[src/rtl/obstacle_tracker.sv]
// -----------------------------------------------------------------------------
// obstacle_tracker
//   Play-field engine between the frame-tick/input conditioning logic and the
//   game FSM. Scrolls obstacles one column left per frame tick, spawns new
//   obstacles at the right edge at a fixed tick interval into the lowest free
//   slot (lane chosen by an 8-bit LFSR), moves the player between four lanes,
//   counts cleared obstacles and reports win/dead levels.
//
// Optional feature macro: OBSTACLE_TRACKER_LIVES_EN
//   Defined   -> adds livesLeft; the player survives collisions until the
//                last life is used.
//   Undefined -> first collision ends the game.
//
// Ports
//   clk         system clock
//   reset       synchronous active-high reset
//   run         play-state enable from the top level
//   frameTick   one-cycle pulse per frame
//   moveUp      one-cycle pulse, lane - 1 (saturating at 0)
//   moveDown    one-cycle pulse, lane + 1 (saturating at 3)
//   win         level, game won
//   dead        level, game lost
//   playerLane  current player lane 0..3
//   score       cleared-obstacle count (saturating at 255)
//   obsValid    per-slot occupied flags
//   obsX        per-slot column, slot i at [i*XW +: XW]
//   obsLane     per-slot lane, slot i at [i*2 +: 2]
//   livesLeft   remaining lives (only with OBSTACLE_TRACKER_LIVES_EN)
// -----------------------------------------------------------------------------
module obstacle_tracker #(
    parameter int NUM_OBS   = 4,
    parameter int SCREEN_W  = 64,
    parameter int PLAYER_X  = 4,
    parameter int SPAWN_GAP = 16,
    parameter int WIN_SCORE = 20,
    localparam int XW       = $clog2(SCREEN_W)
) (
    input  logic                    clk,
    input  logic                    reset,
    input  logic                    run,
    input  logic                    frameTick,
    input  logic                    moveUp,
    input  logic                    moveDown,
    output logic                    win,
    output logic                    dead,
    output logic [1:0]              playerLane,
    output logic [7:0]              score,
    output logic [NUM_OBS-1:0]      obsValid,
    output logic [NUM_OBS*XW-1:0]   obsX,
    output logic [NUM_OBS*2-1:0]    obsLane
`ifdef OBSTACLE_TRACKER_LIVES_EN
    ,
    output logic [1:0]              livesLeft
`endif
);

    localparam int CW = $clog2(SPAWN_GAP);
    localparam int IW = (NUM_OBS > 1) ? $clog2(NUM_OBS) : 1;

    localparam logic [CW-1:0] GAP_LAST  = CW'(SPAWN_GAP - 1);
    localparam logic [XW-1:0] X_SPAWN   = XW'(SCREEN_W - 1);
    localparam logic [XW-1:0] X_PLAYER  = XW'(PLAYER_X);
    localparam logic [7:0]    WIN_LIMIT = 8'(WIN_SCORE);

    typedef enum logic [1:0] {IDLE, PLAY, WON, LOST} state_e;

    state_e                     state_q, state_d;
    logic [1:0]                 lane_q, lane_d;
    logic [7:0]                 score_q, score_d;
    logic [NUM_OBS-1:0]         valid_q, valid_d;
    logic [NUM_OBS-1:0][XW-1:0] x_q, x_d;
    logic [NUM_OBS-1:0][1:0]    olane_q, olane_d;
    logic [CW-1:0]              cnt_q, cnt_d;
    logic [7:0]                 lfsr_q, lfsr_d;
`ifdef OBSTACLE_TRACKER_LIVES_EN
    logic [1:0]                 lives_q, lives_d;
`endif

    // Collision is evaluated on registered state only, so the overlap is
    // visible on the outputs one cycle before the state change it causes.
    logic [NUM_OBS-1:0] hit;
    logic               collision;
    logic               has_free;
    logic [IW-1:0]      free_idx;
    logic [3:0]         n_clear;
    logic [8:0]         score_sum;

    always_comb begin
        // NOTE: every signal written here gets a default first so no path
        // leaves it unassigned, which would otherwise infer a latch.
        hit      = '0;
        has_free = 1'b0;
        free_idx = '0;
        for (int i = 0; i < NUM_OBS; i++) begin
            hit[i] = valid_q[i] && (x_q[i] == X_PLAYER) && (olane_q[i] == lane_q);
        end
        // Scan downward so the lowest free index is the last one written.
        for (int i = NUM_OBS - 1; i >= 0; i--) begin
            if (!valid_q[i]) begin
                has_free = 1'b1;
                free_idx = IW'(i);
            end
        end
        collision = |hit;
    end

    always_comb begin
        state_d   = state_q;
        lane_d    = lane_q;
        score_d   = score_q;
        valid_d   = valid_q;
        x_d       = x_q;
        olane_d   = olane_q;
        cnt_d     = cnt_q;
        n_clear   = '0;
        score_sum = '0;
`ifdef OBSTACLE_TRACKER_LIVES_EN
        lives_d   = lives_q;
`endif
        // Fibonacci LFSR, x^8+x^6+x^5+x^4+1; free-running in every state.
        lfsr_d = {lfsr_q[6:0], lfsr_q[7] ^ lfsr_q[5] ^ lfsr_q[4] ^ lfsr_q[3]};

        unique case (state_q)
            IDLE: begin
                if (run) begin
                    state_d = PLAY;
                    lane_d  = 2'd1;
                    score_d = '0;
                    valid_d = '0;
                    cnt_d   = '0;
`ifdef OBSTACLE_TRACKER_LIVES_EN
                    lives_d = 2'd3;
`endif
                end
            end

            PLAY: begin
                if (!run) begin
                    state_d = IDLE;
                end else if (collision) begin
                    // A collision cycle only resolves the hit; scrolling,
                    // spawning and moves resume on the following cycle.
`ifdef OBSTACLE_TRACKER_LIVES_EN
                    if (lives_q > 2'd1) begin
                        lives_d = lives_q - 2'd1;
                        valid_d = valid_q & ~hit;
                    end else begin
                        lives_d = 2'd0;
                        state_d = LOST;
                    end
`else
                    state_d = LOST;
`endif
                end else begin
                    if (score_q >= WIN_LIMIT) begin
                        state_d = WON;
                    end

                    if (moveUp && !moveDown && lane_q != 2'd0) begin
                        lane_d = lane_q - 2'd1;
                    end else if (moveDown && !moveUp && lane_q != 2'd3) begin
                        lane_d = lane_q + 2'd1;
                    end

                    if (frameTick) begin
                        for (int i = 0; i < NUM_OBS; i++) begin
                            if (valid_q[i]) begin
                                if (x_q[i] == '0) begin
                                    valid_d[i] = 1'b0;
                                    n_clear    = n_clear + 4'd1;
                                end else begin
                                    x_d[i] = x_q[i] - XW'(1);
                                end
                            end
                        end
                        score_sum = {1'b0, score_q} + {5'd0, n_clear};
                        score_d   = score_sum[8] ? 8'hFF : score_sum[7:0];

                        // The spawn target is chosen from pre-tick validity,
                        // so a slot clearing on this tick cannot be reused yet.
                        if (cnt_q == GAP_LAST) begin
                            cnt_d = '0;
                            if (has_free) begin
                                valid_d[free_idx] = 1'b1;
                                x_d[free_idx]     = X_SPAWN;
                                olane_d[free_idx] = lfsr_q[1:0];
                            end
                        end else begin
                            cnt_d = cnt_q + CW'(1);
                        end
                    end
                end
            end

            WON, LOST: begin
                if (!run) begin
                    state_d = IDLE;
                end
            end

            default: state_d = IDLE;
        endcase
    end

    always_ff @(posedge clk) begin
        // NOTE: the slot arrays are plain flops and are reset along with the
        // rest of the state so obsX/obsLane never show stale or unknown data.
        if (reset) begin
            state_q <= IDLE;
            lane_q  <= 2'd1;
            score_q <= '0;
            valid_q <= '0;
            x_q     <= '0;
            olane_q <= '0;
            cnt_q   <= '0;
            lfsr_q  <= 8'hA5;
`ifdef OBSTACLE_TRACKER_LIVES_EN
            lives_q <= 2'd3;
`endif
        end else begin
            // NOTE: non-blocking assignments so every register samples the
            // pre-edge values computed above, independent of statement order.
            state_q <= state_d;
            lane_q  <= lane_d;
            score_q <= score_d;
            valid_q <= valid_d;
            x_q     <= x_d;
            olane_q <= olane_d;
            cnt_q   <= cnt_d;
            lfsr_q  <= lfsr_d;
`ifdef OBSTACLE_TRACKER_LIVES_EN
            lives_q <= lives_d;
`endif
        end
    end

    assign win        = (state_q == WON);
    assign dead       = (state_q == LOST);
    assign playerLane = lane_q;
    assign score      = score_q;
    assign obsValid   = valid_q;
    assign obsX       = x_q;
    assign obsLane    = olane_q;
`ifdef OBSTACLE_TRACKER_LIVES_EN
    assign livesLeft  = lives_q;
`endif

endmodule

[config.mk]
export PLATFORM = asap7
export DESIGN_NAME = obstacle_tracker
export DESIGN_NICKNAME = d
export VERILOG_FILES = /design/src/rtl/obstacle_tracker.sv
export SDC_FILE = /design/constraint.sdc
export NUM_CORES = 1
export LEC_CHECK = 0
export BUFFER_PORTS_ARGS = -buffer_cell BUFx4_ASAP7_75t_R
export CORE_MARGIN = 1
export CORE_UTILIZATION = 43
export CORNER = BC
export CTS_CLUSTER_DIAMETER = 20
export CTS_CLUSTER_SIZE = 16
export DETAILED_ROUTE_END_ITERATION = 10
export PLACE_DENSITY_LB_ADDON = 0.1
export SLEW_MARGIN = 20
export SYNTH_ARGS = -nofsm -noshare
export SYNTH_HDL_FRONTEND = slang
export SYNTH_SLANG_ARGS = --single-unit
[constraint.sdc]
# times in ps, capacitances in fF
create_clock -name clk -period 630 [get_ports clk]
set_clock_uncertainty 20 [all_clocks]
set_input_delay 63 -clock clk [delete_from_list [all_inputs] [get_ports clk]]
set_output_delay 63 -clock clk [all_outputs]
set_load 0.5 [all_outputs]
==> results by group, run 1 <==
GRT
  • Vias in the first global route: 3,699
  • GRT Overall Usage: 8.49%
  • First-pass GRT wire length: 1800 um
  • Largest net degree at the start of global routing: 37
  • GRT overflow: 0

Routing
  • DR DRC count: 0
  • Routed WL: 1140 um
  • Initial drt markers: 43
  • First-pass DRT Iterations: 6
  • Vias per cell: 7.07
  • DRT antenna net count: 0
  • Vias post-DR: 3,936
  • Routed len/inst: 2.05 um

Worst hold path
  • Hold path endpoint: lfsr_q[7]
  • HP Class: reg2reg
  • Hold path start: lfsr_q[6]
  • Worst hold stages: 1

Pwr
  • Peak supply drop: 2.51 mV
  • Leakage: 40.3 nW
  • Power density over the cells: 4870 nW/um^2

Clock network
  • CTS tree: built
  • Hold_buf cts: 0
  • Max clock buf depth: 2
  • Post-CTS Setup Repair Bufs: 0
  • Total CTS buffers: 9
  • Post_cts resized: 0
  • CTS sink cnt: 60
  • Clk slew on worst S/H paths: 16 ps
  • Worst-skew pair later-pin latency: 47 ps
  • CTS H-tree depth: 3
  • Clk root buf: BUFx4

Logic synthesis
  • Count leader, synth: DFFHQNx1
  • Top cells by count, synth: DFFHQNx1, INVx1, AO21x1
  • Synthesized instance count: 431
  • Synthesized net count: 439
  • Area leader, netlist: DFFHQNx1
  • Cell variety after synth: 39
  • Post-synthesis sequential area ratio: 33.1%
  • Simple-Gate Fraction of Synth Area: 28.2%
  • Synthesized-area fraction occupied by xor and xnor cells: 4.66%
  • Top_reg_cell synth: DFFHQNx1
  • Top post-synthesis cells by area: DFFHQNx1, INVx1, AO21x1
  • Post-synth ARST share: 0%
  • Adder-cell share of the synthesized area: 1.02%
  • Post-synthesis instance area: 52.9 um^2
  • FF+latch count, synth: 60
  • Area fraction in compound gates after synthesis: 24.1%
  • Synth warn: 1
  • Avg Cell Area, Syn: 0.123 um^2
  • Post-synth top area share: 33.1%
  • Largest family of logic cells by synthesized area: simple AND/OR/NAND/NOR gates

Floorplanning
  • Initial core utilization: 44.5%
  • I/O Pins: 54
  • Total die area: 171 um^2
  • Die W: 13.1 um
  • Row count: 40
  • Die Span Y: 13.1 um
  • Core box area: 119 um^2

Critical path
  • Setup CP Type: reg2reg
  • Crit-path max FO: 9
  • Crit path DAT: 388 ps
  • RR Startpoint: obsValid[0]
  • Critical R2R Capture: score[7]
  • Type of origin of the critical path: register
  • R2R depth: 12
  • Worst setup EP type: register
  • CP Data Required Time: 649 ps
  • Flop2flop setup slack: 261 ps

Layout
  • Fill count: 647
  • Ant. Diodes: 0
  • Reg area: 17.5 um^2
  • Share of post-route cells with drive strength above 1: 31.0%
  • Synthesis-to-finish area growth: 14.6%
  • Core Util, Final: 51.0%
  • Final #Nets: 480
  • Finished Cell Area: 60.6 um^2
  • Area of the multi-input gates: 30.6 um^2

Place
  • Port Buffers: 53
  • Gp weighted congestion: 0.536
  • DP Wirelength: 826 um
  • Post-DP Area: 58.7 um^2

Timing
  • Crit path time final: 369 ps
  • Final Hold Fails: 0
  • Slew Viols, Final: 0
  • Worst rel slew slack: 43.8%
  • Post-Route Setup TNS: 0 ps
  • Fmax: 2.71 GHz
  • Slew @ Worst Pin: 180 ps
  • Final setup vio count: 0
  • RSZ-0062 raised after global routing: false
  • Fin crit share: 58.6%

Outcome
  • Outcome: complete, no violations

Flow run
  • Max cap viols: 0
## per-layer routing
layer  wire length (um)  track usage, %
M7                    0               0
M6                    0               0
M5                   38            2.94
M4                   80            2.96
M3                  543            16.6
M2                  478            19.1
## per-stage QoR
step / std cells / hold WS, ps / power, mW / setup WS (ps)
2_1_floorplan: 431 / 10.4 / 0.173 / 271
3_3_place_gp: 541 / 11.8 / 0.176 / 263
3_5_place_dp: 541 / 10.7 / 0.176 / 258
4_1_cts: 557 / 11.8 / 0.296 / 262
5_1_grt: 557 / 10.9 / 0.303 / 252
6_report: 557 / 12.1 / 0.295 / 261
## critical path: stages, from the launching register on
cell	delay, ps
DFFHQNx1	56
INVx2	24
AND4x1	39
XNOR2x2	26
XNOR2x2	27
OR2x2	19
FAx1	20
FAx1	30
OR3x1	30
OR2x2	22
NOR2x1	11
AO21x1	16
AND3x1	17
## how the worst max path moves through the flow
stage,cells after the start,end,slack (ps),start
final,12,score[7],261,obsValid[0]
after global routing,12,score[7],252,obsValid[0]
after CTS,12,score[7],262,obsX[6]
after detailed placement,12,score[7],258,obsX[6]
after global placement,12,score[7],263,obsX[6]
after floorplan,12,score[7],271,obsX[6]
## state kept, by name (all words and copies together) (netlist names)
signal	count
state_q	2
obsLane	8
lfsr_q	8
score	8
cnt_q	4
playerLane	2
obsValid	4
obsX	24
## logic make-up (layout without fill, tap and decap cells)
group                      count (synthesis)  in the layout
AOI/OAI and AO/OA                        106            106
buffers and inverters                     86            132
adders and majority gates                  3              3
and+or+nand+nor                          161            161
xor gates and xnor gates                  15             15
DFF                                       60             60
## placed cells by master, fill, tap and decap left out, drive strengths merged, types with 11 or more instances in the layout
cell and n:
AOI21 12, AND3 25, OA21 11, XNOR2 12, OR3 19, BUF 68, AND4 21, INV 64
AOI211 11, NOR2 21, AND2 24, AO21 28, DFFHQN 60, NAND2 25, OA211 11
## power by group
| part | internal (mW) | switching (mW) | total (mW) |
|---|---|---|---|
| combinational | 0.00948 | 0.0124 | 0.0219 |
| sequential | 0.146 | 0.00305 | 0.149 |
| clock | 0.0682 | 0.0562 | 0.124 |
| total | 0.223 | 0.0717 | 0.295 |
## area by class of cell
type	count	area share, %
multi-input cells	285	50.6
flip-flops and latches	60	28.9
repair buffers	54	9.07
inverters	62	4.57
well taps	80	3.85
clock buffers	14	2.86
clock inverters	2	0.241
Note: power is estimated with default switching activity, not from simulation.
==> run 2: changes to the inputs <==
--- a/config.mk
+++ b/config.mk
@@ -5,6 +5,7 @@
 export SDC_FILE = /design/constraint.sdc
 export NUM_CORES = 1
 export LEC_CHECK = 0
+export ABC_AREA = 1
 export BUFFER_PORTS_ARGS = -buffer_cell BUFx4_ASAP7_75t_R
 export CORE_MARGIN = 1
 export CORE_UTILIZATION = 43
==> constraint.sdc (replaced) <==
# times in ps, capacitances in fF
create_clock -name clk -period 300 [get_ports clk]
set_clock_uncertainty 20 [all_clocks]
set_input_delay 30 -clock clk [delete_from_list [all_inputs] [get_ports clk]]
set_output_delay 30 -clock clk [all_outputs]
set_load 0.5 [all_outputs]
==> run 2 against run 1 <==
The run now ends with negative setup slack unresolved. Hold slack lost 10 ps. Largest power group unchanged. Critical path depth rose by 3. Utilization increased by 4.2 points. Combinational power increased to 3.6 times the previous value. Highest routed layer unchanged. Total power increased by 130%. Register-to-register slack got worse by 310 ps. First-iteration DRC count is 84% higher. Die area up 8.1%. Routed wire length rose by 4.2%. Fmax rose by 7.2%.
==> results by group, run 2 <==
Pwr
  • Peak supply drop: 3.03 mV
  • Power density over the cells: 9390 nW/um^2
  • Leakage: 54.2 nW

Floorplanning
  • Die W: 13.6 um
  • I/O Pins: 54
  • Row count: 42
  • Initial core utilization: 44.2%
  • Total die area: 185 um^2
  • Die Span Y: 13.6 um
  • Core box area: 131 um^2

Logic synthesis
  • Top_reg_cell synth: DFFHQNx1
  • Post-synth ARST share: 0%
  • Post-synthesis sequential area ratio: 30.2%
  • Top cells by count, synth: INVx1, AO21x1, DFFHQNx1
  • Synth warn: 1
  • Synthesized instance count: 504
  • Count leader, synth: INVx1
  • FF+latch count, synth: 60
  • Cell variety after synth: 34
  • Synthesized net count: 512
  • Post-synthesis instance area: 58.0 um^2
  • Avg Cell Area, Syn: 0.115 um^2
  • Area leader, netlist: DFFHQNx1
  • Post-synth top area share: 30.2%
  • Top post-synthesis cells by area: DFFHQNx1, AO21x1, AOI21x1

Routing
  • First-pass DRT Iterations: 3
  • Vias per cell: 6.27
  • Routed WL: 1190 um
  • DR DRC count: 0
  • Routed len/inst: 1.69 um
  • DRT antenna net count: 0
  • Vias post-DR: 4,406
  • Initial drt markers: 79

Place
  • Port Buffers: 53
  • DP Wirelength: 907 um
  • Worst slack, placed: -44.6 ps
  • Gp weighted congestion: 0.534
  • Post-DP Area: 69.3 um^2
  • Dpl cells: 676

Clock network
  • Post_cts resized: 0
  • Total CTS buffers: 9
  • CTS sink cnt: 60
  • Clk root buf: BUFx4
  • Clk slew on worst S/H paths: 18 ps
  • CTS H-tree depth: 3
  • CTS tree: built
  • Worst-skew pair later-pin latency: 48 ps
  • Max clock buf depth: 2

Timing
  • Worst rel slew slack: 72.2%
  • Slew @ Worst Pin: 88.8 ps
  • Final setup vio count: 8
  • Final worst slack: -44.6 ps
  • Slew Viols, Final: 0
  • Final Hold Fails: 0
  • Fin crit share: 115%
  • Crit path time final: 345 ps
  • RSZ-0062 raised after global routing: true
  • Fmax: 2.90 GHz

GRT
  • Vias in the first global route: 4,240
  • Largest net degree at the start of global routing: 29
  • GRT Overall Usage: 8.37%
  • GRT overflow: 0
  • First-pass GRT wire length: 1950 um

Layout
  • Commonest non-fill, non-tap cells in the layout: INVx1, AO21x1, BUFx4, BUFx3, DFFHQNx1
  • Finished Cell Area: 72.3 um^2
  • Synthesis-to-finish area growth: 24.8%
  • Ant. Diodes: 0
  • Max reg flops: 24
  • Final #Nets: 622
  • Core Util, Final: 55.2%
  • Commonest non-fill, non-tap cell in the layout: INVx1
  • Share of post-route cells with drive strength above 1: 34.4%
  • Fin cells: 703
  • Fill count: 739

Critical path
  • Critical path cell sequence: NAND2x2, NOR2x1, NAND2x1, NOR2x1, NAND2x1, AOI21x1, OAI21x1, XNOR2x2, FAx1, FAx1, NOR2x1, AND3x2, NOR2x1, OR4x1, AOI21x1
  • Most frequent cell on the critical path: NOR2x1
  • Slowest cell delay on critical path: 48 ps
  • Crit path DAT: 359 ps
  • CP Data Required Time: 315 ps
  • Setup CP Type: reg2reg
  • Type of origin of the critical path: register
  • CP top delay family: simple AND/OR/NAND/NOR gates
  • Worst setup EP type: register
  • Crit path buffers/inverters: 0
  • Slowest stage cell, crit path: DFFHQNx2
  • Crit-path max FO: 3

Outcome
  • Failing checks: negative setup slack
  • Outcome: finished, violations left

Worst hold path
  • HP Class: in2reg

Flow run
  • Max cap viols: 0
==> run 2: worst paths after layout <==
kind	slack, ps	cells past startpoint	start	to
hold / removal	2	4	run	state_q[1]
setup / recovery	-45	15	obsX[0]	score[6]
hold reg to reg	11	1	lfsr_q[6]	lfsr_q[7]
setup reg to reg	-45	15	obsX[0]	score[6]
==> run 2: worst reg2reg max path, delay by kind of cell, from the launching register on <==
family,cells,stage delay (ps)
AND/OR/NAND/NOR,9,154
flip-flops,1,48
adder cells (fa/ha/maj),2,46
AO/OA/AOI/OAI,3,36
XOR/XNOR,1,28
==> run 2: what timing repair did <==
item,4_1_cts,5_1_grt
setup endpoints to repair,8,8
endpoints found under the hold margin,14,0
cloned,0,0
hold buffers,5,0
setup buffers,3,3
pin swaps,3,1
==> run 2: area by class of cell <==
cell class / count / area [um^2] / share of cell area, %
Tap cell: 84 / 2.45 / 3.39
Sequential cell: 60 / 17.5 / 24.2
Clock buffer: 11 / 1.59 / 2.20
Clock inverter: 5 / 0.481 / 0.665
Inverter: 83 / 3.79 / 5.24
Multi-Input combinational cell: 340 / 35.1 / 48.5
Timing Repair Buffer: 120 / 11.4 / 15.7
==> run 2: cells by family (layout without fill, tap and decap cells) <==
kind of cell	count (synthesis)	in the layout	synth area share (%)
compound gates	158	158	28.2
xor+xnor	14	14	3.95
fa+ha+maj	3	3	0.931
buf+inv	104	219	10.1
flops	60	60	30.2
simple gates	165	165	26.6
==> run 2: metal layers <==
metal | global-route usage [%] | wire [um] | share of wire (%) | up-vias
M1 | - | - | - | 1842
M2 | 19.0 | 483 | 41 | 2323
M3 | 16.7 | 582 | 49 | 197
M4 | 2.23 | 83 | 7.0 | 44
M5 | 2.93 | 39 | 3.3 | 0
M6 | 0 | 0 | 0 | 0
M7 | 0 | 0 | 0 | -
==> run 2: report_power, final <==
| part | switching [mW] | leakage (nW) | internal (mW) |
|---|---|---|---|
| registers | 0.00634 | 9.83 | 0.307 |
| clock network | 0.135 | 1.74 | 0.150 |
| logic | 0.0450 | 42.6 | 0.0343 |
==> run 2: stage by stage <==
stage	power, mW	hold WS [ps]	TNS, ps
floorplan	0.390	10.1	-344
global placement	0.402	11.0	-255
detailed placement	0.402	11.1	-300
CTS	0.681	0.576	-289
global route	0.696	0.722	-410
finish	0.679	2.05	-298
==> run 3: changes to the inputs <==
==> constraint.sdc (replaced) <==
# times in ps, capacitances in fF
create_clock -name clk -period 440 [get_ports clk]
set_clock_uncertainty 20 [all_clocks]
set_input_delay 44 -clock clk [delete_from_list [all_inputs] [get_ports clk]]
set_output_delay 44 -clock clk [all_outputs]
set_load 0.5 [all_outputs]
==> run 3 against run 2 <==
The run now ends clean. Flip-flop and latch count unchanged. Sequential power is 31% lower. Worst setup slack improved by 88 ps. First-iteration DRC count is 44% lower. Clock power shrank 7.0%. Largest power group is now clock.
==> results by group, run 3 (synthesis gave the netlist of run 2 again) <==
Routing
  • Routed WL: 1110 um
  • Vias per cell: 6.46
  • Initial drt markers: 44
  • Vias post-DR: 4,137
  • First-pass DRT Iterations: 4
  • DRT antenna net count: 0
  • Routed len/inst: 1.74 um
  • DR DRC count: 0

Timing
  • Slew @ Worst Pin: 176 ps
  • Slew Viols, Final: 0
  • Final setup vio count: 0
  • Crit path time final: 396 ps
  • Fmax: 2.52 GHz
  • RSZ-0062 raised after global routing: false
  • Post-Route Setup TNS: 0 ps
  • Fin crit share: 90.0%
  • Worst rel slew slack: 45.0%
  • Final Hold Fails: 0

Layout
  • Synthesis-to-finish area growth: 15.5%
  • Commonest non-fill, non-tap cells in the layout: INVx1, AO21x1, BUFx4, DFFHQNx1, AOI21x1
  • Commonest non-fill, non-tap cell in the layout: INVx1
  • Ant. Diodes: 0
  • Max reg flops: 24
  • Share of post-route cells with drive strength above 1: 25.4%
  • Final #Nets: 559

Critical path
  • Slowest stage cell, crit path: DFFHQNx1
  • Setup CP Type: reg2reg
  • Type of origin of the critical path: register
  • Crit path buffers/inverters: 1
  • Worst setup EP type: register
  • CP Data Required Time: 454 ps
  • CP top delay family: simple AND/OR/NAND/NOR gates
  • Most frequent cell on the critical path: NOR2x1
  • Crit path DAT: 410 ps
  • Critical path cell sequence: NAND2x1, NOR2x1, NAND3x1, XNOR2x2, NOR2x1, OAI21x1, XNOR2x2, FAx1, FAx1, NOR2x1, AND2x2, AND2x2, INVx1, AO21x1, AOI21x1
  • Slowest cell delay on critical path: 52 ps
  • Crit-path max FO: 6

Floorplanning
  • Row count: 42
  • Die W: 13.6 um
  • Total die area: 185 um^2
  • Initial core utilization: 44.2%
  • Die Span Y: 13.6 um
  • Core box area: 131 um^2
  • I/O Pins: 54

GRT
  • First-pass GRT wire length: 1860 um
  • GRT Overall Usage: 7.94%
  • GRT overflow: 0
  • Vias in the first global route: 4,054
  • Largest net degree at the start of global routing: 42

Clock network
  • CTS tree: built
  • Total CTS buffers: 9
  • Post-CTS Setup Repair Bufs: 0
  • CTS sink cnt: 60
  • Worst-skew pair later-pin latency: 47 ps
  • Clk slew on worst S/H paths: 18 ps
  • CTS H-tree depth: 3
  • Clk root buf: BUFx4
  • Max clock buf depth: 2

Pwr
  • Leakage: 46.2 nW
  • Total chip power: 529 uW
  • Peak supply drop: 3.43 mV
  • Power density over the cells: 7890 nW/um^2

Outcome
  • Outcome: complete, no violations

Flow run
  • Max cap viols: 0

Place
  • Gp weighted congestion: 0.542
  • DP Wirelength: 819 um
  • Port Buffers: 53

Worst hold path
  • HP Class: in2reg
## run 3: cell count changes in the layout (fill, tap and decap cells not counted), sizes merged
| cell | previous run | this run |
|---|---|---|
| INV | 88 | 86 |
| BUF | 131 | 70 |
## run 3: tightest hold or removal path, cell delays in order
cell    delay, ps
BUFx2          10
BUFx4          18
AND4x1         12
## run 3: worst paths after layout
kind                   from    endpoint  slack [ps]  cells after the start
setup / recovery    obsX[6]    score[2]          44                     15
hold / removal          run  state_q[1]           4                      3
setup reg to reg    obsX[6]    score[2]          44                     15
hold reg to reg   lfsr_q[6]   lfsr_q[7]          11                      1
## run 3: where the power goes
group	internal [mW]	total (mW)	switching (mW)	leakage [nW]
Clock	0.174	0.266	0.0920	2.72
Combinational	0.0194	0.0472	0.0278	33.7
Sequential	0.210	0.216	0.00599	9.74
Total	0.403	0.529	0.126	46.2
## run 3: metal layers
metal,vias to the layer above,wire length (um),GRT usage [%]
M7,-,0,0
M6,0,0,0
M5,0,41,3.29
M4,46,64,2.19
M3,146,545,15.7
M2,2229,463,17.6
M1,1716,-,-
## run 3: final cells by class
class	count	area [um^2]
clock buffers	13	2.67
repair buffers	57	5.74
inverters	83	3.75
multi-input cells	340	34.6
fillers	732	64.1
clock inverters	3	0.277
flip-flops and latches	60	17.5
well taps	84	2.45
## run 3: repair_timing
action / CTS / global route
hold buffers: 1 / 0
hold endpoints to repair: 1 / 0
gates resized for setup: 0 / 0
## run 3: metrics by stage
| stage | hold WS (ps) | worst slack [ps] | utilization (%) | instances | instance area, um^2 |
|---|---|---|---|---|---|
| after floorplan | 10.4 | 67.3 | - | 504 | 58.0 |
| after global placement | 10.9 | 50.8 | 48.8 | 623 | 63.9 |
| after detailed placement | 10.6 | 45.1 | 48.8 | 623 | 63.9 |
| after CTS | 2.16 | 43.0 | 51.1 | 640 | 67.0 |
| after global routing | 1.99 | 30.4 | 51.1 | 640 | 67.0 |
| final | 4.18 | 43.8 | 51.1 | 640 | 67.0 |
